Note: the PDK is modified. The flow below ran on ASAP7 with modified .lib files, in which the cells' delays, pin capacitances and power were randomly rescaled. The results are therefore not those of the original ASAP7. The other PDK files (.lef, .gds, wire RC) are unchanged.

==> src/rtl/mult_pkg.sv <==
// Shared constants and FSM state type for the round-robin multiplier scheduler.
package mult_pkg;
  localparam int MULT_W = 4;
  localparam int PROD_W = 8;

  typedef enum logic [1:0] {
    IDLE = 2'd0,
    CALC = 2'd1,
    RESP = 2'd2
  } mult_sched_state_t;
endpackage

==> src/rtl/bit_4_multiplier.sv <==
// Unsigned 4x4 combinational multiplier producing a full 8-bit product.
module bit_4_multiplier (
  input  logic [3:0] a,
  input  logic [3:0] b,
  output logic [7:0] out
);
  assign out = {4'b0000, a} * {4'b0000, b};
endmodule

==> src/rtl/mult_rr_scheduler.sv <==
// Round-robin scheduler sharing one 4x4 multiplier among NREQ requesters,
// one operation in flight, result returned over a valid/ready channel.
module mult_rr_scheduler
  import mult_pkg::*;
#(
  parameter int NREQ = 4,
  parameter int IDW  = $clog2(NREQ)
) (
  input  logic                     clk,
  input  logic                     rst,
  input  logic [NREQ-1:0]          req_valid,
  output logic [NREQ-1:0]          req_ready,
  input  logic [MULT_W*NREQ-1:0]   req_a,
  input  logic [MULT_W*NREQ-1:0]   req_b,
  output logic                     rsp_valid,
  input  logic                     rsp_ready,
  output logic [PROD_W-1:0]        rsp_out,
  output logic [IDW-1:0]           rsp_id
);

  mult_sched_state_t state_q, state_d;
  logic [IDW-1:0]    last_q, last_d;
  logic [IDW-1:0]    id_q, id_d;
  logic [MULT_W-1:0] op_a_q, op_a_d;
  logic [MULT_W-1:0] op_b_q, op_b_d;
  logic [PROD_W-1:0] prod_q, prod_d;
  logic [PROD_W-1:0] mult_out;

  logic [IDW-1:0]    start_idx;
  logic [NREQ-1:0]   rot_valid;
  logic [IDW-1:0]    pick_off;
  logic [IDW-1:0]    grant_idx;
  logic              grant_en;
  logic [MULT_W-1:0] sel_a;
  logic [MULT_W-1:0] sel_b;

  // Index arithmetic modulo NREQ (NREQ need not be a power of two).
  function automatic logic [IDW-1:0] wrap_add(input logic [IDW-1:0] base, input int off);
    int s;
    s = int'(base) + off;
    if (s >= NREQ) s = s - NREQ;
    return IDW'(s);
  endfunction

  // Rotate so the slot after the last winner is bit 0, take the lowest set
  // bit, then rotate the offset back into a requester index.
  always_comb begin
    start_idx = wrap_add(last_q, 1);
    rot_valid = '0;
    for (int k = 0; k < NREQ; k++) begin
      rot_valid[k] = req_valid[wrap_add(start_idx, k)];
    end
    pick_off = '0;
    for (int k = NREQ - 1; k >= 0; k--) begin
      if (rot_valid[k]) pick_off = IDW'(k);
    end
    grant_idx = wrap_add(start_idx, int'(pick_off));
    grant_en  = (state_q == IDLE) && (|req_valid);
    sel_a     = req_a[grant_idx*MULT_W +: MULT_W];
    sel_b     = req_b[grant_idx*MULT_W +: MULT_W];
  end

  for (genvar gi = 0; gi < NREQ; gi++) begin : g_ready
    assign req_ready[gi] = grant_en && (grant_idx == IDW'(gi));
  end

  bit_4_multiplier u_mult (
    .a   (op_a_q),
    .b   (op_b_q),
    .out (mult_out)
  );

  always_comb begin
    state_d = state_q;
    last_d  = last_q;
    id_d    = id_q;
    op_a_d  = op_a_q;
    op_b_d  = op_b_q;
    prod_d  = prod_q;
    case (state_q)
      IDLE: begin
        if (grant_en) begin
          op_a_d  = sel_a;
          op_b_d  = sel_b;
          id_d    = grant_idx;
          last_d  = grant_idx;
          state_d = CALC;
        end
      end
      CALC: begin
        prod_d  = mult_out;
        state_d = RESP;
      end
      RESP: begin
        if (rsp_ready) state_d = IDLE;
      end
      default: state_d = IDLE;
    endcase
  end

  always_ff @(posedge clk) begin
    if (rst) begin
      state_q <= IDLE;
      last_q  <= IDW'(NREQ - 1);
      id_q    <= '0;
      op_a_q  <= '0;
      op_b_q  <= '0;
      prod_q  <= '0;
    end else begin
      state_q <= state_d;
      last_q  <= last_d;
      id_q    <= id_d;
      op_a_q  <= op_a_d;
      op_b_q  <= op_b_d;
      prod_q  <= prod_d;
    end
  end

  assign rsp_valid = (state_q == RESP);
  assign rsp_out   = prod_q;
  assign rsp_id    = id_q;

endmodule

==> config.mk <==
export PLATFORM = asap7
export DESIGN_NAME = mult_rr_scheduler
export DESIGN_NICKNAME = d
export VERILOG_FILES = /design/src/rtl/mult_pkg.sv /design/src/rtl/bit_4_multiplier.sv /design/src/rtl/mult_rr_scheduler.sv
export SDC_FILE = /design/constraint.sdc
export NUM_CORES = 1
export LEC_CHECK = 0
export ABC_AREA = 1
export ABC_CLOCK_PERIOD_IN_PS = 560
export BC_NLDM_LIB_FILES = /design/modified/asap7sc7p5t_AO_RVT_FF_nldm_211120.lib /design/modified/asap7sc7p5t_INVBUF_RVT_FF_nldm_220122.lib /design/modified/asap7sc7p5t_OA_RVT_FF_nldm_211120.lib /design/modified/asap7sc7p5t_SIMPLE_RVT_FF_nldm_211120.lib /design/modified/asap7sc7p5t_SEQ_RVT_FF_nldm_220123.lib
export BUFFER_PORTS_ARGS = -buffer_cell BUFx4_ASAP7_75t_R
export CAP_MARGIN = 20
export CELL_PAD_IN_SITES_DETAIL_PLACEMENT = 2
export CELL_PAD_IN_SITES_GLOBAL_PLACEMENT = 2
export CORE_MARGIN = 1
export CORE_UTILIZATION = 38
export CORNER = BC
export CTS_BUF_LIST = BUFx16f_ASAP7_75t_R
export DETAILED_ROUTE_END_ITERATION = 10
export PLACE_DENSITY_LB_ADDON = 0.1
export SLEW_MARGIN = 5
export SYNTH_ARGS = -nofsm -noshare
export SYNTH_HDL_FRONTEND = slang
export SYNTH_SLANG_ARGS = --single-unit
==> constraint.sdc <==
# times in ps, capacitances in fF
create_clock -name clk -period 560 [get_ports clk]
set_input_delay 84 -clock clk [delete_from_list [all_inputs] [get_ports clk]]
set_output_delay 84 -clock clk [all_outputs]
set_load 2 [all_outputs]
==> asap7_excerpts/config.mk <==
# Some lines of asap7/config.mk
# A value set with ?= is a default, which the design's own settings replace.
export DONT_USE_CELLS          = *x1p*_ASAP7* *xp*_ASAP7*
export DONT_USE_CELLS          += SDF* ICG*
export IO_PLACER_H             ?= M4
export IO_PLACER_V             ?= M5
export MIN_ROUTING_LAYER       ?= M2
export MIN_CLK_ROUTING_LAYER   ?= M4
export MAX_ROUTING_LAYER       ?= M7
==> asap7_excerpts/tech.lef <==
# Some lines of asap7/lef/asap7_tech_1x_201209.lef
LAYER M2
  TYPE ROUTING ;
  DIRECTION HORIZONTAL ;
  WIDTH 0.018 ;
  PITCH 0.045 0.036 ;
END M2
LAYER M3
  TYPE ROUTING ;
  DIRECTION VERTICAL ;
  PITCH 0.036 ;
  WIDTH 0.018 ;
END M3
LAYER M4
  TYPE ROUTING ;
  DIRECTION HORIZONTAL ;
  PITCH 0.048 ;
  WIDTH 0.024 ;
END M4
LAYER M5
  TYPE ROUTING ;
  DIRECTION VERTICAL ;
  PITCH 0.048 ;
  WIDTH 0.024 ;
END M5
LAYER M6
  TYPE ROUTING ;
  DIRECTION HORIZONTAL ;
  PITCH 0.064 ;
  WIDTH 0.032 ;
END M6
LAYER M7
  TYPE ROUTING ;
  DIRECTION VERTICAL ;
  PITCH 0.064 ;
  WIDTH 0.032 ;
  TYPE ROUTING ;
  DIRECTION VERTICAL ;
END M7
# Some lines of asap7/lef/asap7sc7p5t_28_R_1x_220121a.lef
SITE asap7sc7p5t
  CLASS CORE ;
  SIZE 0.054 BY 0.270 ;
END asap7sc7p5t
==> asap7_excerpts/setRC.tcl <==
# Some lines of asap7/setRC.tcl
# Resistance in kohm and capacitance in fF, per um of wire. Final timing uses extracted values instead.
set_layer_rc -layer M2 -resistance 4.62311E-02 -capacitance 1.84542E-01
set_layer_rc -layer M3 -resistance 3.63251E-02 -capacitance 1.53955E-01
set_layer_rc -layer M4 -resistance 2.03083E-02 -capacitance 1.89434E-01
set_layer_rc -layer M5 -resistance 1.93005E-02 -capacitance 1.71593E-01
set_layer_rc -layer M6 -resistance 1.18619E-02 -capacitance 1.76146E-01
set_layer_rc -layer M7 -resistance 1.25311E-02 -capacitance 1.47030E-01
set_wire_rc -signal -resistance 3.23151E-02 -capacitance 1.73323E-01
set_wire_rc -clock -resistance 5.13971E-02 -capacitance 1.44549E-01
==> asap7_excerpts/modified/cells.lib <==
/* modified .lib: these are not the original PDK's values */
/* Excerpt of the modified library that the flow read. It holds, for a selection of cell families,
   the type with the most instances after synthesis of run 1. Some cells of the worst setup path
   after synthesis of run 1 are included. Delay tables are given for some arcs of that path, cut to
   the rows and columns near its slews and loads. Of an arc's conditions, only those that set its
   delay on the path are kept. The other tables are samples, cut to their first index points. Units
   and nominal conditions, the same in each file, are given once. Other cells, attributes and tables
   are omitted. */
/* /design/modified/asap7sc7p5t_AO_RVT_FF_nldm_211120.lib (modified) */
library (asap7sc7p5t_AO_RVT_FF_nldm_211120) {
  delay_model : table_lookup;
  capacitive_load_unit (1,ff);
  leakage_power_unit : "1pW";
  time_unit : "1ps";
  voltage_unit : "1V";
  input_threshold_pct_fall : 50;
  input_threshold_pct_rise : 50;
  nom_voltage : 0.77;
  output_threshold_pct_fall : 50;
  output_threshold_pct_rise : 50;
  slew_lower_threshold_pct_fall : 10;
  slew_lower_threshold_pct_rise : 10;
  slew_upper_threshold_pct_fall : 90;
  slew_upper_threshold_pct_rise : 90;
  lu_table_template (delay_template_7x7_x1) {
    variable_1 : input_net_transition;
    variable_2 : total_output_net_capacitance;
  }
  power_lut_template (power_template_7x7_x1) {
    variable_1 : input_transition_time;
    variable_2 : total_output_net_capacitance;
  }
  cell (AOI21x1_ASAP7_75t_R) {
    area : 0.11664;
    leakage_power () {
      value : 64.6341;
    }
    pin (Y) {
      direction : output;
      function : "(!A1 * !B) + (!A2 * !B)";
      timing () {
        related_pin : "A2";
        timing_sense : negative_unate;
        timing_type : combinational;
        cell_fall (delay_template_7x7_x1) {
          index_1 ("10, 20");
          index_2 ("1.44, 2.88, 5.76");
          values ( \
            "6.46954, 8.70413, 13.0936", \
            "7.63564, 10.114, 14.6431" \
          );
        }
      }
      internal_power () {
        related_pin : "B";
        when : "(!A1 * !A2)";
        rise_power (power_template_7x7_x1) {
          index_1 ("5, 10, 20");
          index_2 ("0.36, 0.72");
          values ( \
            "0.42224, 0.428457", \
            "0.415134, 0.418583", \
            "0.420653, 0.421886" \
          );
        }
      }
    }
    pin (A1) {
      direction : input;
      capacitance : 1.1654;
    }
    pin (A2) {
      direction : input;
      capacitance : 1.02438;
    }
    pin (B) {
      direction : input;
      capacitance : 1.16712;
    }
  }
}
/* /design/modified/asap7sc7p5t_INVBUF_RVT_FF_nldm_220122.lib (modified) */
library (asap7sc7p5t_INVBUF_RVT_FF_nldm_211120) {
  lu_table_template (delay_template_7x7_x1) {
    variable_1 : input_net_transition;
    variable_2 : total_output_net_capacitance;
  }
  cell (BUFx12f_ASAP7_75t_R) {
    area : 0.26244;
    leakage_power () {
      value : 213.963;
    }
    pin (Y) {
      direction : output;
      function : "A";
      timing () {
        related_pin : "A";
        timing_sense : positive_unate;
        timing_type : combinational;
        cell_fall (delay_template_7x7_x1) {
          index_1 ("10, 20");
          index_2 ("11.52, 23.04");
          values ( \
            "10.9221, 12.9778", \
            "13.0385, 15.1063" \
          );
        }
      }
    }
    pin (A) {
      direction : input;
      capacitance : 2.28954;
    }
  }
  cell (INVx1_ASAP7_75t_R) {
    area : 0.04374;
    leakage_power () {
      value : 13.3726;
    }
    pin (Y) {
      direction : output;
      function : "!A";
      timing () {
        related_pin : "A";
        timing_sense : negative_unate;
        timing_type : combinational;
        cell_rise (delay_template_7x7_x1) {
          index_1 ("5, 10, 20");
          index_2 ("1.44, 2.88");
          values ( \
            "8.17137, 12.5794", \
            "10.0883, 14.4764", \
            "13.2878, 18.4854" \
          );
        }
      }
    }
    pin (A) {
      direction : input;
      capacitance : 0.69739;
    }
  }
}
/* /design/modified/asap7sc7p5t_OA_RVT_FF_nldm_211120.lib (modified) */
library (asap7sc7p5t_OA_RVT_FF_nldm_211120) {
  lu_table_template (delay_template_7x7_x1) {
    variable_1 : input_net_transition;
    variable_2 : total_output_net_capacitance;
  }
  cell (OA21x2_ASAP7_75t_R) {
    area : 0.10206;
    leakage_power () {
      value : 56.8286;
    }
    pin (Y) {
      direction : output;
      function : "(A1 * B) + (A2 * B)";
      timing () {
        related_pin : "B";
        timing_sense : positive_unate;
        timing_type : combinational;
        when : "(A1 * !A2)";
        cell_rise (delay_template_7x7_x1) {
          index_1 ("5, 10");
          index_2 ("1.44, 2.88");
          values ( \
            "16.7072, 19.3346", \
            "17.6529, 20.2786" \
          );
        }
      }
    }
    pin (A1) {
      direction : input;
      capacitance : 0.550338;
    }
    pin (A2) {
      direction : input;
      capacitance : 0.577156;
    }
    pin (B) {
      direction : input;
      capacitance : 0.566326;
    }
  }
}
/* /design/modified/asap7sc7p5t_SIMPLE_RVT_FF_nldm_211120.lib (modified) */
library (asap7sc7p5t_SIMPLE_RVT_FF_nldm_250407) {
  lu_table_template (delay_template_7x7) {
    variable_1 : input_net_transition;
    variable_2 : total_output_net_capacitance;
  }
  power_lut_template (power_template_7x7) {
    variable_1 : input_transition_time;
    variable_2 : total_output_net_capacitance;
  }
  cell (AND2x2_ASAP7_75t_R) {
    area : 0.08748;
    cell_leakage_power : 67.6282;
    leakage_power () {
      value : 67.6282;
    }
    pin (Y) {
      direction : output;
      function : "(A * B)";
      timing () {
        related_pin : "A";
        timing_sense : positive_unate;
        timing_type : combinational;
        cell_rise (delay_template_7x7) {
          index_1 ("5, 10, 20");
          index_2 ("1.44, 2.88, 5.76");
          values ( \
            "10.4085, 12.1907, 15.2651", \
            "11.1032, 12.8837, 15.9541", \
            "12.3431, 14.133, 17.2125" \
          );
        }
      }
    }
    pin (A) {
      direction : input;
      capacitance : 0.52594;
    }
    pin (B) {
      direction : input;
      capacitance : 0.53662;
    }
  }
  cell (FAx1_ASAP7_75t_R) {
    area : 0.20412;
    cell_leakage_power : 68.3521;
    leakage_power () {
      value : 68.3521;
    }
    pin (CON) {
      direction : output;
      function : "(!A * !B) + (!A * !CI) + (!B * !CI)";
      timing () {
        related_pin : "A";
        timing_sense : negative_unate;
        timing_type : combinational;
        cell_rise (delay_template_7x7) {
          index_1 ("5, 10");
          index_2 ("0.72, 1.44, 2.88");
          values ( \
            "15.7316, 19.9651, 28.339", \
            "17.2484, 21.4962, 29.8949" \
          );
        }
      }
    }
    pin (SN) {
      direction : output;
      function : "(A * B * !CI) + (A * !B * CI) + (!A * B * CI) + (!A * !B * !CI)";
    }
    pin (A) {
      direction : input;
      capacitance : 1.47116;
    }
    pin (B) {
      direction : input;
      capacitance : 1.61423;
    }
    pin (CI) {
      direction : input;
      capacitance : 1.18893;
    }
  }
  cell (NAND2x1_ASAP7_75t_R) {
    area : 0.08748;
    cell_leakage_power : 53.3066;
    leakage_power () {
      value : 53.3066;
    }
    pin (Y) {
      direction : output;
      function : "(!A) + (!B)";
      timing () {
        related_pin : "A";
        timing_sense : negative_unate;
        timing_type : combinational;
        cell_rise (delay_template_7x7) {
          index_1 ("5, 10");
          index_2 ("0.72, 1.44, 2.88");
          values ( \
            "8.45288, 10.6353, 14.8777", \
            "10.2394, 12.4349, 16.7062" \
          );
        }
      }
    }
    pin (A) {
      direction : input;
      capacitance : 0.938713;
    }
    pin (B) {
      direction : input;
      capacitance : 0.940078;
    }
  }
  cell (NOR2x1_ASAP7_75t_R) {
    area : 0.08748;
    cell_leakage_power : 19.2666;
    leakage_power () {
      value : 19.2666;
    }
    pin (Y) {
      direction : output;
      function : "(!A * !B)";
      timing () {
        related_pin : "B";
        timing_sense : negative_unate;
        timing_type : combinational;
        cell_rise (delay_template_7x7) {
          index_1 ("5, 10, 20, 40, 80");
          index_2 ("0.72, 1.44, 2.88, 5.76");
          values ( \
            "4.06167, 5.39606, 7.96967, 13.0211", \
            "4.99851, 6.41247, 9.00708, 14.0774", \
            "6.20075, 8.0937, 11.1305, 16.226", \
            "7.81143, 10.2719, 14.2372, 20.4613", \
            "9.92249, 13.1439, 18.3787, 26.5489" \
          );
        }
      }
      internal_power () {
        related_pin : "B";
        rise_power (power_template_7x7) {
          index_1 ("5, 10");
          index_2 ("0.72, 1.44");
          values ( \
            "0.845027, 0.864555", \
            "0.823314, 0.839509" \
          );
        }
      }
    }
    pin (A) {
      direction : input;
      capacitance : 1.05676;
    }
    pin (B) {
      direction : input;
      capacitance : 1.07106;
    }
  }
  cell (OR2x2_ASAP7_75t_R) {
    area : 0.08748;
    cell_leakage_power : 82.2352;
    leakage_power () {
      value : 82.2352;
    }
    pin (Y) {
      direction : output;
      function : "(A) + (B)";
      timing () {
        related_pin : "A";
        timing_sense : positive_unate;
        timing_type : combinational;
        cell_rise (delay_template_7x7) {
          index_1 ("5, 10");
          index_2 ("1.44, 2.88");
          values ( \
            "12.1411, 14.1431", \
            "13.4677, 15.4646" \
          );
        }
      }
    }
    pin (A) {
      direction : input;
      capacitance : 0.43633;
    }
    pin (B) {
      direction : input;
      capacitance : 0.434752;
    }
  }
  cell (XOR2x2_ASAP7_75t_R) {
    area : 0.16038;
    cell_leakage_power : 77.2828;
    leakage_power () {
      value : 77.2828;
    }
    pin (Y) {
      direction : output;
      function : "(A * !B) + (!A * B)";
      timing () {
        related_pin : "A";
        timing_sense : non_unate;
        timing_type : combinational;
        cell_rise (delay_template_7x7) {
          index_1 ("5, 10");
          index_2 ("1.44, 2.88");
          values ( \
            "22.0626, 24.5318", \
            "23.4641, 25.9372" \
          );
        }
      }
    }
    pin (A) {
      direction : input;
      capacitance : 0.906202;
    }
    pin (B) {
      direction : input;
      capacitance : 0.984383;
    }
  }
}
/* /design/modified/asap7sc7p5t_SEQ_RVT_FF_nldm_220123.lib (modified) */
library (asap7sc7p5t_SEQ_RVT_FF_nldm_220123) {
  lu_table_template (delay_template_7x7) {
    variable_1 : input_net_transition;
    variable_2 : total_output_net_capacitance;
  }
  power_lut_template (passive_power_template_7x1) {
    variable_1 : input_transition_time;
  }
  cell (DFFHQNx1_ASAP7_75t_R) {
    area : 0.2916;
    leakage_power () {
      value : 100.968;
    }
    pin (QN) {
      direction : output;
      function : "IQN";
      timing () {
        related_pin : "CLK";
        timing_sense : non_unate;
        timing_type : rising_edge;
        cell_rise (delay_template_7x7) {
          index_1 ("5, 10, 20");
          index_2 ("0.72, 1.44");
          values ( \
            "23.6284, 25.9603", \
            "24.7295, 27.0335", \
            "26.5242, 28.8575" \
          );
        }
      }
    }
    pin (CLK) {
      direction : input;
      capacitance : 0.469809;
      internal_power () {
        when : "(!D * !QN)";
        fall_power (passive_power_template_7x1) {
          index_1 ("5, 10, 20");
          values ( \
            "0.795632, 0.78921, 0.783494" \
          );
        }
      }
    }
    pin (D) {
      direction : input;
      capacitance : 0.559215;
    }
    ff (IQN,IQNN) {
      clocked_on : "CLK";
      next_state : "!D";
    }
  }
}
(results with the modified .lib)
-- After elaboration in Yosys (flattened, before gate mapping)
Cells that the tools add are included.
- flip-flop bits (word level): 22
- output and inout port bits: 15
- word-level logic and storage cells: 68
- input port bits: 39
- multipliers: 1
- reductions and logical operators: 10
- shift operators: 2
- eq/ne operators: 7
- add/sub/neg operators: 11
- mux-type cells: 21
- order comparisons: 10
- operators with widths (cell ; count):
    indexed part select 16 x 5 -> 4 bit ; 2
    2-to-1 mux 2 bit ; 12
    greater-or-equal comparator 3 bit, second input constant ; 5
    less-than comparator 2 x 3 -> 1 bit, second input constant ; 4
    subtractor 2 x 1 -> 2 bit, second input constant ; 6
    binary-select mux 1 bit (select 2 bit) ; 4
    multiplier 4 x 4 -> 8 bit ; 1
    adder 2 x 1 -> 3 bit, second input constant ; 2
    adder 2 x 2 -> 3 bit, second input constant ; 2
    equality test 2 bit, second input constant ; 3
    one-hot mux 2 bit (3 select lines) ; 1
    logical AND 1 bit ; 5
    equality test 2 x 1 -> 1 bit, second input constant ; 2
    logical NOT 2 bit ; 2
    2-to-1 mux 1 bit ; 4
    AND reduction 2 bit ; 2
    OR reduction 4 bit ; 1
    adder 2 x 2 -> 3 bit ; 1
    greater-or-equal comparator 2 x 3 -> 1 bit, second input constant ; 1
    inequality test 2 x 1 -> 1 bit, second input constant ; 1
    inequality test 2 bit, second input constant ; 1

-- Longest topological paths before layout
Gate-level depths: netlist of run 1.
- word-level depth: 17
- depth in mapped cells: 16
- gate-level depth less buffers: 14

-- By module
From an unflattened synthesis of run 1, not the netlist that was laid out.
- cells, all modules: 373
- area, all modules: 42.136 µm²
- modules (own cells, without submodules) (module ; cells an instance ; area an instance (µm²) ; seq. area each (µm²) ; times used):
    mult_rr_scheduler ; 287 ; 32.849 ; 6.415 ; 1
    bit_4_multiplier ; 86 ; 9.287 ; 0.000 ; 1

-- Worst setup path before layout of run 1
Ideal clock, no wire load.
- path kind: input to output
- start: input port req_valid[2]
- end: output port req_ready[3]
- required time: 476.0 ps
- buffers on the path: 1
- cell stages on the path: 13
- data arrival time: 207.9 ps
- path slack: 268.1 ps
- cells stage by stage: INVx1 -> NOR2x1 -> NOR2x1 -> NOR2x2 -> NOR2x1 -> AOI21x1 -> NOR2x1 -> NOR2x2 -> BUFx12f -> NOR2x2 -> NOR2x2 -> NOR2x1 -> OA21x2
- word-level cells in the longest chain between the ends: 11
- elaborated cells between the ends (all ways): 20
- those cells by class: add/sub: 2; order compare: 1; eq/ne: 1; mux: 13; reduce/logical: 3
- ends and longest elaborated chain (element ; line ; text):
    from (decl) ; mult_rr_scheduler.sv:11 ; input logic [NREQ-1:0] req_valid,
    binary-select mux 1 bit (select 2 bit) ; mult_rr_scheduler.sv:51 ; rot_valid[k] = req_valid[wrap_add(start_idx, k)];
    2-to-1 mux 1 bit (not written as such) ; mult_rr_scheduler.sv:51 ;
    2-to-1 mux 2 bit (4 in a row) ; mult_rr_scheduler.sv:55 ; if (rot_valid[k]) pick_off = IDW'(k);
    adder 2 x 2 -> 3 bit ; mult_rr_scheduler.sv:40 ; s = int'(base) + off;
    greater-or-equal comparator 3 bit / subtractor 2 x 1 -> 2 bit (equally long branches) ; mult_rr_scheduler.sv:41 ; if (s >= NREQ) s = s - NREQ;
    2-to-1 mux 2 bit ; mult_rr_scheduler.sv:41 ;
    equality test 2 bit ; mult_rr_scheduler.sv:64 ; assign req_ready[gi] = grant_en && (grant_idx == IDW'(gi));
    logical AND 1 bit (*) ; mult_rr_scheduler.sv:64 ;
    to (decl) ; mult_rr_scheduler.sv:12 ; output logic [NREQ-1:0] req_ready,
Mark *: on every way between the ends. The rest lies on a longest branch, timed or not. The select of a mux whose other input is x is not followed.

-- Worst setup path after layout of run 1
- start: register last_q[0]
- end: output port req_ready[3]
- word-level cells in the longest chain between the ends: 17
- elaborated cells between the ends (all ways): 37
- those cells by class: add/sub: 11; order compare: 6; eq/ne: 1; mux: 18; reduce/logical: 1
- ends and longest elaborated chain (element ; line ; text):
    from (decl) ; mult_rr_scheduler.sv:22 ; logic [IDW-1:0] last_q, last_d;
    from (signal assigned) ; mult_rr_scheduler.sv:104 ; last_q <= IDW'(NREQ - 1);
    from (signal assigned) ; mult_rr_scheduler.sv:111 ; last_q <= last_d;
    adder 2 x 1 -> 3 bit (*) ; mult_rr_scheduler.sv:40 ;
    greater-or-equal comparator 3 bit / subtractor 2 x 1 -> 2 bit (equally long branches) ; mult_rr_scheduler.sv:41 ;
    2-to-1 mux 2 bit (*) ; mult_rr_scheduler.sv:41 ;
    adder 2 x 2 -> 3 bit ; mult_rr_scheduler.sv:40 ;
    greater-or-equal comparator 3 bit / subtractor 2 x 1 -> 2 bit (equally long branches) ; mult_rr_scheduler.sv:41 ;
    2-to-1 mux 2 bit ; mult_rr_scheduler.sv:41 ;
    binary-select mux 1 bit (select 2 bit) ; mult_rr_scheduler.sv:51 ;
    2-to-1 mux 1 bit (not written as such) ; mult_rr_scheduler.sv:51 ;
    2-to-1 mux 2 bit (4 in a row) ; mult_rr_scheduler.sv:55 ;
    adder 2 x 2 -> 3 bit (*) ; mult_rr_scheduler.sv:40 ;
    greater-or-equal comparator 3 bit / subtractor 2 x 1 -> 2 bit (equally long branches) ; mult_rr_scheduler.sv:41 ;
    2-to-1 mux 2 bit (*) ; mult_rr_scheduler.sv:41 ;
    equality test 2 bit (*) ; mult_rr_scheduler.sv:64 ;
    logical AND 1 bit (*) ; mult_rr_scheduler.sv:64 ;
Marked as above.

-- Cells and area after synthesis of run 1, for the excerpt's cell types
- cells by type (cell type ; count ; total area (µm²)):
    NOR2x1 ; 95 ; 8.311
    INVx1 ; 64 ; 2.799
    AOI21x1 ; 27 ; 3.149
    DFFHQNx1 ; 22 ; 6.415
    NAND2x1 ; 14 ; 1.225
    AND2x2 ; 13 ; 1.137
    XOR2x2 ; 7 ; 1.123
    OA21x2 ; 7 ; 0.714
    BUFx12f ; 6 ; 1.575
    FAx1 ; 3 ; 0.612
    OR2x2 ; 2 ; 0.175
    other types (21) ; 97 ; 13.049
    all cells ; 357 ; 40.285

-- Worst setup path after synthesis of run 1, arc by arc
Ideal clock, no wire load.
- path kind: input to output
- arrival at the input port: 84.0 ps
- arc by arc (cell type ; timing arc ; edge in and out ; input slew (ps) ; output load (fF) ; arc delay (ps) ; arrival at the output (ps)):
    INVx1 ; A->Y ; fall->rise ; 0.0 ; 2.78 ; 10.4 ; 94.4
    NOR2x1 ; B->Y ; rise->fall ; 20.1 ; 1.07 ; 6.9 ; 101.2
    NOR2x1 ; B->Y ; fall->rise ; 7.4 ; 3.23 ; 9.1 ; 110.3
    NOR2x2 ; B->Y ; rise->fall ; 15.0 ; 1.06 ; 5.1 ; 115.4
    NOR2x1 ; A->Y ; fall->rise ; 5.8 ; 1.96 ; 7.0 ; 122.4
    AOI21x1 ; A2->Y ; rise->fall ; 10.4 ; 3.87 ; 10.3 ; 132.7
    NOR2x1 ; B->Y ; fall->rise ; 16.9 ; 2.16 ; 9.0 ; 141.7
    NOR2x2 ; B->Y ; rise->fall ; 12.3 ; 5.79 ; 9.1 ; 150.8
    BUFx12f ; A->Y ; fall->fall ; 14.1 ; 15.10 ; 12.4 ; 163.3
    NOR2x2 ; A->Y ; fall->rise ; 7.9 ; 1.98 ; 5.6 ; 168.9
    NOR2x2 ; A->Y ; rise->fall ; 8.2 ; 10.91 ; 13.1 ; 182.0
    NOR2x1 ; B->Y ; fall->rise ; 21.4 ; 1.11 ; 7.4 ; 189.3
    OA21x2 ; B->Y ; rise->rise ; 9.5 ; 2.00 ; 18.6 ; 207.9
- data arrival time: 207.9 ps
- required time: 476.0 ps
- path slack: 268.1 ps

(results with the modified .lib)
==> summary.txt, run 1 <==
static leakage: 14.2 nW
number of synthesis warnings: 1
WL per Instance: 1.55 microns
summed negative setup slack over all endpoints: 0 ps
total iterations of the first detailed-routing run: 3
count of mapped cells out of synthesis: 357
result of the run: finished, final reports clean
final period demand of the worst path: 378 ps
count of buffering cells on the critical path with inverters included: 2
CP required: 476 ps
n_diodes: 0
critical setup path kind: register to output port
Placed Area: 44.9 sq um
number of clock buffers inserted by TritonCTS: 3
slowest stage cell, crit path: DFFHQNx1
setup clock skew after layout: 1.59 ps
post-synthesis sequential element count: 22
CTS root buf: BUFx16f
CP endpoint kind: output port
total count of hold-check failures in the final report: 0
Initial DRC Count: 59
library cell appearing most often on the critical path: NOR2x1
Worst Max-Slew Pin Slew: 123 ps
crit path DAT: 294 ps
synthesized net count: 399
number of buffers added to fix hold violations after cts: 0
length of routed M4 wiring: 38 microns
aggregate routed wire length: 726 microns
vias in the first global route: 2800
DRC violation count after routing: 0
largest net degree at the start of global routing: 24
P&R area growth vs syn: 14.1%
setup repair after global routing missed its margin: no
Overall Power: 625 uW
Clock Pin Slew Worst Setup and Hold Paths: 7 ps
M2 layer wirelength in the final routing: 302 microns
number of buffers on the longest clock path: 2
Max Clock Freq: 2650 MHz
total via count in the routed design: 2575
final weighted congestion in routability-driven placement: 0.499
number of setup buffers added after CTS: 0
total track usage: 0.0638
Die Area: 151 sq um
total number of clock tree sinks: 22
maximum level of the CTS H-tree: 1
count of different cell masters after synthesis: 32
sequence of cells on the critical path: XNOR2x1 -> NOR2x1 -> NOR2x1 -> AOI21x1 -> NOR2x1 -> NOR2x2 -> INVx2 -> NOR2x1 -> NOR2x2 -> NOR2x1 -> OA21x2 -> BUFx4
dominant delay contributor by cell family on the critical path: simple AND/OR/NAND/NOR gates
Row Count: 37
Final nets: 438
Final setup viols: 0
Gates resized, CTS repair: 0
share of final-layout standard cells stronger than drive strength 1: 0.304
Worst setup SP type: register
maximum fanout count along the critical path: 23
I/O pin cnt: 54
total instance count after detailed placement: 465
# port buffers: 53
CTS tree: done
Avg Cell Area, Syn: 0.113 sq um
sequential-to-total area share from yosys stat: 0.159
class of the tightest hold or removal check: register to register
critical path's largest stage delay: 74 ps
M3 wirelength from detailed routing: 363 microns
Synth async-reset ratio: 0
chip height: 12.3 microns
PD cells: 13600 nW/um^2
Post-synth top flop: DFFHQNx1
total non-filler cell area in the finished layout: 46.0 sq um
number of inserted filler cells in the final layout: 723
antenna violation net count after detailed routing: 0
Cell Area, Synth: 40.3 sq um
first-pass GRT wire length: 1270 microns
Peak supply drop: 0.00329 V
DP Wirelength: 645 microns
relative max-transition margin: 0.615
count of pins over their slew limit: 0
horizontal extent of the die: 12.3 microns
GRT overflow: 0
Core Footprint: 102 sq um
non-filler instance count after layout: 469
detail-routed via count per cell: 5.49
number of max-cap violations: 0
initial core utilization: 0.393
final worst-path cycle share: 0.675
clock latency of the later-clocked register in the worst-skew pair: 20 ps
[state kept, by name, summed over array words and instances (netlist names)]
signal,flops
rsp_id,2
last_q,2
state_q,2
rsp_out,8
op_b_q,4
op_a_q,4
[where the power goes]
part / total, mW / switching (mW) / internal [mW]
sequential: 0.131 / 0.0340 / 0.0967
combinational: 0.423 / 0.228 / 0.194
clock: 0.0711 / 0.0234 / 0.0477
total: 0.625 / 0.286 / 0.339
[kinds of logic after synthesis]
group | after synthesis | synth area share
DFF | 22 | 0.159
xor gates and xnor gates | 9 | 0.0362
and+or+nand+nor | 183 | 0.489
adders and majority gates | 3 | 0.0152
buffers and inverters | 85 | 0.145
AOI/OAI and AO/OA | 55 | 0.156
[routing by layer]
layer	GRT usage	share of wire	vias up
M7	0	0	-
M6	0	0	0
M5	0.0143	0.030	0
M4	0.0175	0.052	22
M3	0.137	0.50	77
M2	0.139	0.42	1327
M1	-	-	1149
[final cells by class]
type                       count  area [sq um]  share of cell area
clock inverter                 1        0.0729             0.00159
multi-input combinational    250          28.0               0.610
inverter                      66          2.93              0.0637
sequential                    22          6.42               0.140
timing repair buffer          53          5.41               0.118
tap                           74          2.16              0.0469
clock buffer                   3         0.962              0.0209
[final timing paths]
kind	startpoint	endpoint	slack [ps]	cells after the start
max	last_q[0]$_SDFFE_PP1P_	req_ready[3]	182	12
min	rsp_out[3]$_SDFFE_PP0P_	rsp_out[3]$_SDFFE_PP0P_	25	1
max reg2reg	last_q[0]$_SDFFE_PP1P_	op_a_q[3]$_SDFFE_PP0P_	279	12
min reg2reg	rsp_out[3]$_SDFFE_PP0P_	rsp_out[3]$_SDFFE_PP0P_	25	1
[synth_stat cells, types with 6 or more instances]
library cell	count	share of area
NOR2x1	95	0.21
NOR2x2	26	0.094
BUFx12f	6	0.039
NOR3x1	25	0.10
DFFHQNx1	22	0.16
OA21x2	7	0.018
NAND2x1	14	0.030
AOI21x1	27	0.078
AO21x1	12	0.026
XOR2x2	7	0.028
INVx1	64	0.069
AND2x2	13	0.028
[cell usage in the layout (no fill, tap or decap), types with 2 or more instances in the layout]
master    count
DFFHQNx1     22
NOR2x1       95
NOR2x2       26
OA21x2        7
AND2x4        2
NAND2x1      14
FAx1          3
NOR3x1       25
AO21x1       12
INVx1        64
OR2x2         2
BUFx4        53
AND2x2       13
BUFx16f       3
AOI21x1      27
AND3x1        4
INVx3         2
XOR2x2        7
AOI211x1      4
[metrics by stage]
step           setup slack (ps)   util  hold slack (ps)
6_report                    182  0.449             25.1
5_1_grt                     167  0.449             26.2
3_5_place_dp                195  0.438             25.1
4_1_cts                     179  0.449             25.2
2_1_floorplan               268      -             24.0
3_3_place_gp                203  0.438             24.6
Power figures use the tool's default switching activity.
==> run 2, diff against run 1 <==
--- a/config.mk
+++ b/config.mk
@@ -6,14 +6,14 @@
 export NUM_CORES = 1
 export LEC_CHECK = 0
 export ABC_AREA = 1
-export ABC_CLOCK_PERIOD_IN_PS = 560
+export ABC_CLOCK_PERIOD_IN_PS = 340
 export BC_NLDM_LIB_FILES = /design/modified/asap7sc7p5t_AO_RVT_FF_nldm_211120.lib /design/modified/asap7sc7p5t_INVBUF_RVT_FF_nldm_220122.lib /design/modified/asap7sc7p5t_OA_RVT_FF_nldm_211120.lib /design/modified/asap7sc7p5t_SIMPLE_RVT_FF_nldm_211120.lib /design/modified/asap7sc7p5t_SEQ_RVT_FF_nldm_220123.lib
 export BUFFER_PORTS_ARGS = -buffer_cell BUFx4_ASAP7_75t_R
 export CAP_MARGIN = 20
 export CELL_PAD_IN_SITES_DETAIL_PLACEMENT = 2
 export CELL_PAD_IN_SITES_GLOBAL_PLACEMENT = 2
 export CORE_MARGIN = 1
-export CORE_UTILIZATION = 38
+export CORE_UTILIZATION = 32
 export CORNER = BC
 export CTS_BUF_LIST = BUFx16f_ASAP7_75t_R
 export DETAILED_ROUTE_END_ITERATION = 10
==> constraint.sdc (replaced) <==
# times in ps, capacitances in fF
create_clock -name clk -period 340 [get_ports clk]
set_input_delay 51 -clock clk [delete_from_list [all_inputs] [get_ports clk]]
set_output_delay 51 -clock clk [all_outputs]
set_load 2 [all_outputs]
(results with the modified .lib)
==> summary.txt, run 2 (same netlist as run 1, synthesis figures left out) <==
total via count in the routed design: 2561 (-0.54%)
count of pins over their slew limit: 0 (unchanged)
non-filler instance count after layout: 480 (+2.3%)
number of buffers added to fix hold violations after cts: 0 (unchanged)
vias in the first global route: 2876 (+2.7%)
I/O pin cnt: 54 (unchanged)
M2 layer wirelength in the final routing: 329 microns (+8.9%)
Max Clock Freq: 3340 MHz
GRT overflow: 0 (unchanged)
Final nets: 441 (+0.68%)
Overall Power: 1.03 mW (+65%)
library cell appearing most often on the critical path: NOR2x2
final weighted congestion in routability-driven placement: 0.514 (+3.0%)
hold path startpoint: rsp_out[3]$_SDFFE_PP0P_
share of final-layout standard cells stronger than drive strength 1: 0.309 (+0.00525)
number of max-cap violations: 0 (unchanged)
sequence of cells on the critical path: BUFx3 -> AND2x4 -> NOR3x1 -> NOR2x2 -> AOI21x1 -> NOR2x1 -> NOR2x2 -> BUFx3 -> NOR2x2 -> NOR2x2 -> NOR2x1 -> OA21x2 -> BUFx4
class of the tightest hold or removal check: register to register
Worst Hold Depth: 1 (unchanged)
number of setup buffers added after CTS: 0 (unchanged)
CP required: 289 ps (-187 ps)
total iterations of the first detailed-routing run: 4 (+1)
result of the run: finished, final reports clean
setup clock skew after layout: 1.68 ps (+0.0875 ps)
total track usage: 0.0561 (-0.00771)
Core Footprint: 124 sq um (+21%)
CTS root buf: BUFx16f
setup repair after global routing missed its margin: no
Gates resized, CTS repair: 0 (unchanged)
horizontal extent of the die: 13.2 microns (+7.5%)
end of the worst register-to-register path: rsp_out[6]$_SDFFE_PP0P_
WL per Instance: 1.55 microns (-0.14%)
slowest stage cell, crit path: DFFHQNx1
worst reg-to-reg setup slack: 64 ps (-215 ps)
Initial DRC Count: 44 (-25%)
aggregate routed wire length: 742 microns (+2.2%)
most common library cell in the layout ignoring fill and taps: NOR2x1
M3 wirelength from detailed routing: 352 microns (-3.0%)
worst-case hold path end point: rsp_out[3]$_SDFFE_PP0P_
summed negative setup slack over all endpoints: 0 ps (unchanged)
clock latency of the later-clocked register in the worst-skew pair: 21 ps (about the same)
top library cells by usage in the layout, fill and taps aside: NOR2x1 (95), INVx1 (64), BUFx4 (53)
number of cells traversed by the worst register-to-register path: 12 (unchanged)
relative max-transition margin: 0.701 (+0.0862)
Peak supply drop: 0.00639 V (+94%)
initial core utilization: 0.326 (-0.0675)
total number of clock tree sinks: 22 (unchanged)
Worst Max-Slew Pin Slew: 95.7 ps (-27.6 ps)
number of buffers on the longest clock path: 2 (unchanged)
static leakage: 14.3 nW (+0.58%)
total count of hold-check failures in the final report: 0 (unchanged)
detail-routed via count per cell: 5.34 (-2.8%)
antenna violation net count after detailed routing: 0 (unchanged)
critical path's largest stage delay: 53 ps (-21 ps)
n_diodes: 0 (unchanged)
crit path DAT: 248 ps (-45 ps)
final period demand of the worst path: 299 ps
length of routed M4 wiring: 41 microns (+7.9%)
startpoint of the worst register-to-register path: op_b_q[3]$_SDFFE_PP0P_
maximum fanout count along the critical path: 19 (-17%)
total instance count after detailed placement: 476 (+2.4%)
P&R area growth vs syn: 15.3%
Die Area: 175 sq um (+16%)
Worst setup SP type: register
flip-flop count of the largest register after layout: 8 (unchanged)
chip height: 13.2 microns (+7.5%)
# port buffers: 53 (unchanged)
number of clock buffers inserted by TritonCTS: 3 (unchanged)
PD cells: 22100 nW/um^2 (+63%)
Final setup viols: 0 (unchanged)
largest net degree at the start of global routing: 20 (-17%)
first-pass GRT wire length: 1320 microns (+4.2%)
DP Wirelength: 650 microns (+0.70%)
critical setup path kind: register to output port
maximum level of the CTS H-tree: 1 (unchanged)
Clock Pin Slew Worst Setup and Hold Paths: 8 ps (about the same)
CP endpoint kind: output port
Row Count: 41 (+11%)
final worst-path cycle share: 0.881
top routing layer in use: M5
CTS tree: done
DRC violation count after routing: 0 (unchanged)
## run 2: cell count changes in the layout (fill, tap and decap cells not counted), sizes merged
cell	delta
BUF	+3
## run 2: through the flow
| stage | cell area [sq um] | util | setup WS [ps] | hold WS [ps] |
|---|---|---|---|---|
| final | 46.5 | 0.376 | 40.6 | 24.9 |
| after global routing | 46.5 | 0.376 | 26.0 | 26.2 |
| after CTS | 46.5 | 0.376 | 37.8 | 25.0 |
| after detailed placement | 45.4 | 0.367 | 58.3 | 24.9 |
| after global placement | 45.4 | 0.367 | 63.1 | 24.6 |
| after floorplan | 40.3 | - | 85.9 | 24.0 |
## run 2: worst max path at each step
stage / startpoint / to / cells after the start
after floorplan: op_b_q[2]$_SDFFE_PP0P_ / rsp_out[6]$_SDFFE_PP0P_ / 13
after global placement: req_valid[2] / req_ready[1] / 12
after detailed placement: req_valid[2] / req_ready[1] / 12
after CTS: last_q[0]$_SDFFE_PP1P_ / req_ready[3] / 13
after global routing: last_q[0]$_SDFFE_PP1P_ / req_ready[1] / 9
final: last_q[0]$_SDFFE_PP1P_ / req_ready[3] / 13
## run 2: critical path: cells and delay by family, from the launching register on
family | cells | cell delay [ps]
AND/OR/NAND/NOR | 8 | 80
buffers and inverters | 3 | 63
flip-flops | 1 | 53
AO/OA/AOI/OAI | 2 | 26
## run 2: power by group
group	switching [mW]	leakage (nW)	internal (mW)
Clock	0.0383	0.421	0.0786
Sequential	0.0510	2.36	0.159
Combinational	0.381	11.5	0.321
## run 2: layout make-up
| type | instances | area [sq um] |
|---|---|---|
| fillers | 772 | 77.3 |
| multi-input cells | 250 | 28.0 |
| flip-flops and latches | 22 | 6.42 |
| repair buffers | 56 | 5.67 |
| inverters | 66 | 2.93 |
| well taps | 82 | 2.39 |
| clock buffers | 3 | 0.962 |
| clock inverters | 1 | 0.0729 |
## run 2: per-layer routing
metal,vias up,global-route usage
M1,1154,-
M2,1322,0.127
M3,66,0.114
M4,19,0.0183
M5,0,0.0129
M6,0,0
M7,-,0
==> run 3, diff against run 2 <==
--- a/config.mk
+++ b/config.mk
@@ -6,7 +6,7 @@
 export NUM_CORES = 1
 export LEC_CHECK = 0
 export ABC_AREA = 1
-export ABC_CLOCK_PERIOD_IN_PS = 340
+export ABC_CLOCK_PERIOD_IN_PS = 240
 export BC_NLDM_LIB_FILES = /design/modified/asap7sc7p5t_AO_RVT_FF_nldm_211120.lib /design/modified/asap7sc7p5t_INVBUF_RVT_FF_nldm_220122.lib /design/modified/asap7sc7p5t_OA_RVT_FF_nldm_211120.lib /design/modified/asap7sc7p5t_SIMPLE_RVT_FF_nldm_211120.lib /design/modified/asap7sc7p5t_SEQ_RVT_FF_nldm_220123.lib
 export BUFFER_PORTS_ARGS = -buffer_cell BUFx4_ASAP7_75t_R
 export CAP_MARGIN = 20
==> constraint.sdc (replaced) <==
# times in ps, capacitances in fF
create_clock -name clk -period 240 [get_ports clk]
set_input_delay 36 -clock clk [delete_from_list [all_inputs] [get_ports clk]]
set_output_delay 36 -clock clk [all_outputs]
set_load 2 [all_outputs]
(results with the modified .lib)
==> summary.txt, run 3 (same netlist as run 1, synthesis figures left out) <==
Die Area: 175 sq um (unchanged)
Peak supply drop: 0.00812 V (+27%)
Max Clock Freq: 4380 MHz
library cell appearing most often on the critical path: NOR2x1
Row Count: 41 (unchanged)
result of the run: finished, final reports clean
initial core utilization: 0.326 (unchanged)
Clock Pin Slew Worst Setup and Hold Paths: 6 ps (about the same)
detail-routed via count per cell: 5.35 (+0.25%)
final worst-path cycle share: 0.951
n_diodes: 0 (unchanged)
clock latency of the later-clocked register in the worst-skew pair: 20 ps (about the same)
total count of hold-check failures in the final report: 0 (unchanged)
sequential share of power: 0.176 (-0.028)
relative contribution of the clock network to total power: 0.107 (-0.007)
hold_ws: 25.1 ps (+0.184 ps)
dominant delay contributor by cell family on the critical path: simple AND/OR/NAND/NOR gates
total iterations of the first detailed-routing run: 2 (-2)
sequence of cells on the critical path: BUFx10 -> AND2x2 -> NOR2x1 -> NOR2x2 -> NOR2x1 -> AOI21x1 -> NOR2x1 -> NOR2x2 -> BUFx6f -> NOR2x2 -> NOR2x1 -> AND2x2 -> BUFx4
Final setup viols: 0 (unchanged)
Initial DRC Count: 19 (-57%)
static leakage: 15.1 nW (+5.4%)
Final nets: 460 (+4.3%)
largest net degree at the start of global routing: 24 (+20%)
count of buffering cells on the critical path with inverters included: 3 (unchanged)
Multi-input gate area: 28.1 sq um (+0.21%)
Worst Max-Slew Pin Slew: 70.2 ps (-25.5 ps)
CTS root buf: BUFx16f
maximum fanout count along the critical path: 23 (+4)
# port buffers: 53 (unchanged)
aggregate routed wire length: 743 microns (+0.13%)
M3 Use GR: 0.113 (-0.00173)
relative max-transition margin: 0.781 (+0.0798)
number of buffers on the longest clock path: 2 (unchanged)
share of final-layout standard cells stronger than drive strength 1: 0.345 (+0.0363)
class of the tightest hold or removal check: register to register
final core utilization: 0.391 (+0.0156)
critical path's largest stage delay: 25 ps (-28 ps)
crit path DAT: 192 ps (-56 ps)
number of clock buffers inserted by TritonCTS: 3 (unchanged)
most common library cell in the layout ignoring fill and taps: NOR2x1
PD cells: 31700 nW/um^2 (+43%)
count of pins over their slew limit: 0 (unchanged)
GRT overflow: 0 (unchanged)
Core Footprint: 124 sq um (unchanged)
flip-flop count of the largest register after layout: 8 (unchanged)
chip height: 13.2 microns (unchanged)
total track usage: 0.0545 (-0.00152)
P&R area growth vs syn: 20.1%
slowest stage cell, crit path: DFFHQNx1
top library cells by usage in the layout, fill and taps aside: NOR2x1 (94), INVx1 (64), BUFx4 (53)
total number of clock tree sinks: 22 (unchanged)
peak-usage layer in the global routing report: M2
cell internal power dissipation: 854 uW (+53%)
first-pass GRT wire length: 1280 microns (-3.3%)
M2 demand-to-capacity share in global routing: 0.122 (-0.00508)
critical setup path kind: register to output port
DP Wirelength: 654 microns (+0.68%)
vias in the first global route: 2931 (+1.9%)
final worst setup slack: 11.9 ps (-28.7 ps)
total via count in the routed design: 2669 (+4.2%)
switching component of the power: 681 uW (+45%)
number of inserted filler cells in the final layout: 815 (+5.6%)
maximum level of the CTS H-tree: 1 (unchanged)
worst reg-to-reg setup slack: 21 ps (-43 ps)
CTS tree: done
area occupied by registers: 6.43 sq um (+0.23%)
horizontal extent of the die: 13.2 microns (unchanged)
I/O pin cnt: 54 (unchanged)
Comb power frac: 0.717 (+0.035)
CP required: 204 ps (-85 ps)
sw frac: 0.444 (-0.0131)
setup repair after global routing missed its margin: no
final period demand of the worst path: 228 ps
Global Route M4 Usage: 0.0131 (-0.00520)
final weighted congestion in routability-driven placement: 0.506 (-1.7%)
WL per Instance: 1.49 microns (-3.7%)
number of max-cap violations: 0 (unchanged)
DRC violation count after routing: 0 (unchanged)
worst setup slack before clock tree synthesis: -22.2 ps (-80.5 ps)
Overall Power: 1.54 mW (+49%)
setup clock skew after layout: 1.49 ps (-0.188 ps)
CP endpoint kind: output port
M3 wirelength from detailed routing: 368 microns (+4.5%)
M2 layer wirelength in the final routing: 319 microns (-3.0%)
Worst setup SP type: register
antenna violation net count after detailed routing: 0 (unchanged)
length of routed M4 wiring: 28 microns (-32%)
[run 3: cell types whose count changed in the layout (fill, tap and decap cells not counted), sizes merged]
cell,delta
BUF,+19
[run 3: per-layer routing]
metal | up-vias | share of wire
M7 | - | 0
M6 | 0 | 0
M5 | 0 | 0.035
M4 | 23 | 0.038
M3 | 69 | 0.50
M2 | 1384 | 0.43
M1 | 1193 | -
[run 3: metrics by stage]
stage | std cells | TNS [ps] | area, sq um
after global routing | 499 | 0 | 48.4
after CTS | 492 | 0 | 47.6
after detailed placement | 487 | -53.1 | 46.5
after floorplan | 357 | -2.22 | 40.3
final | 499 | 0 | 48.4
after global placement | 487 | -38.3 | 46.5
[run 3: timing repair]
action / in CTS / in global routing
hold buffers: 0 / 0
gates cloned: 0 / 0
resized for setup: 1 / 2
setup buffers: 1 / 7
setup endpoints to repair: 4 / 1
pin swaps: 1 / 2
[run 3: path summary, 6_finish.rpt]
kind | startpoint | end | cells past startpoint
worst max register to register | op_b_q[2]$_SDFFE_PP0P_ | rsp_out[6]$_SDFFE_PP0P_ | 13
worst min register to register | rsp_out[3]$_SDFFE_PP0P_ | rsp_out[3]$_SDFFE_PP0P_ | 1
worst max-delay path | last_q[0]$_SDFFE_PP1P_ | req_ready[1] | 13
worst min-delay path | rsp_out[3]$_SDFFE_PP0P_ | rsp_out[3]$_SDFFE_PP0P_ | 1
[run 3: power by group through the flow]
stage               clock network [mW]  registers, mW  logic [mW]
detailed placement                   0          0.276        1.07
global placement                     0          0.275        1.07
finish                           0.164          0.270        1.10
global route                     0.170          0.274        1.16
floorplan                            0          0.249        1.03
CTS                              0.166          0.274        1.08
[run 3: final cells by class]
type                    instances  share of cell area
multi-input cells             250               0.580
repair buffers                 75               0.155
flip-flops and latches         22               0.133
inverters                      66              0.0609
well taps                      82              0.0494
clock buffers                   3              0.0199
clock inverters                 1             0.00151
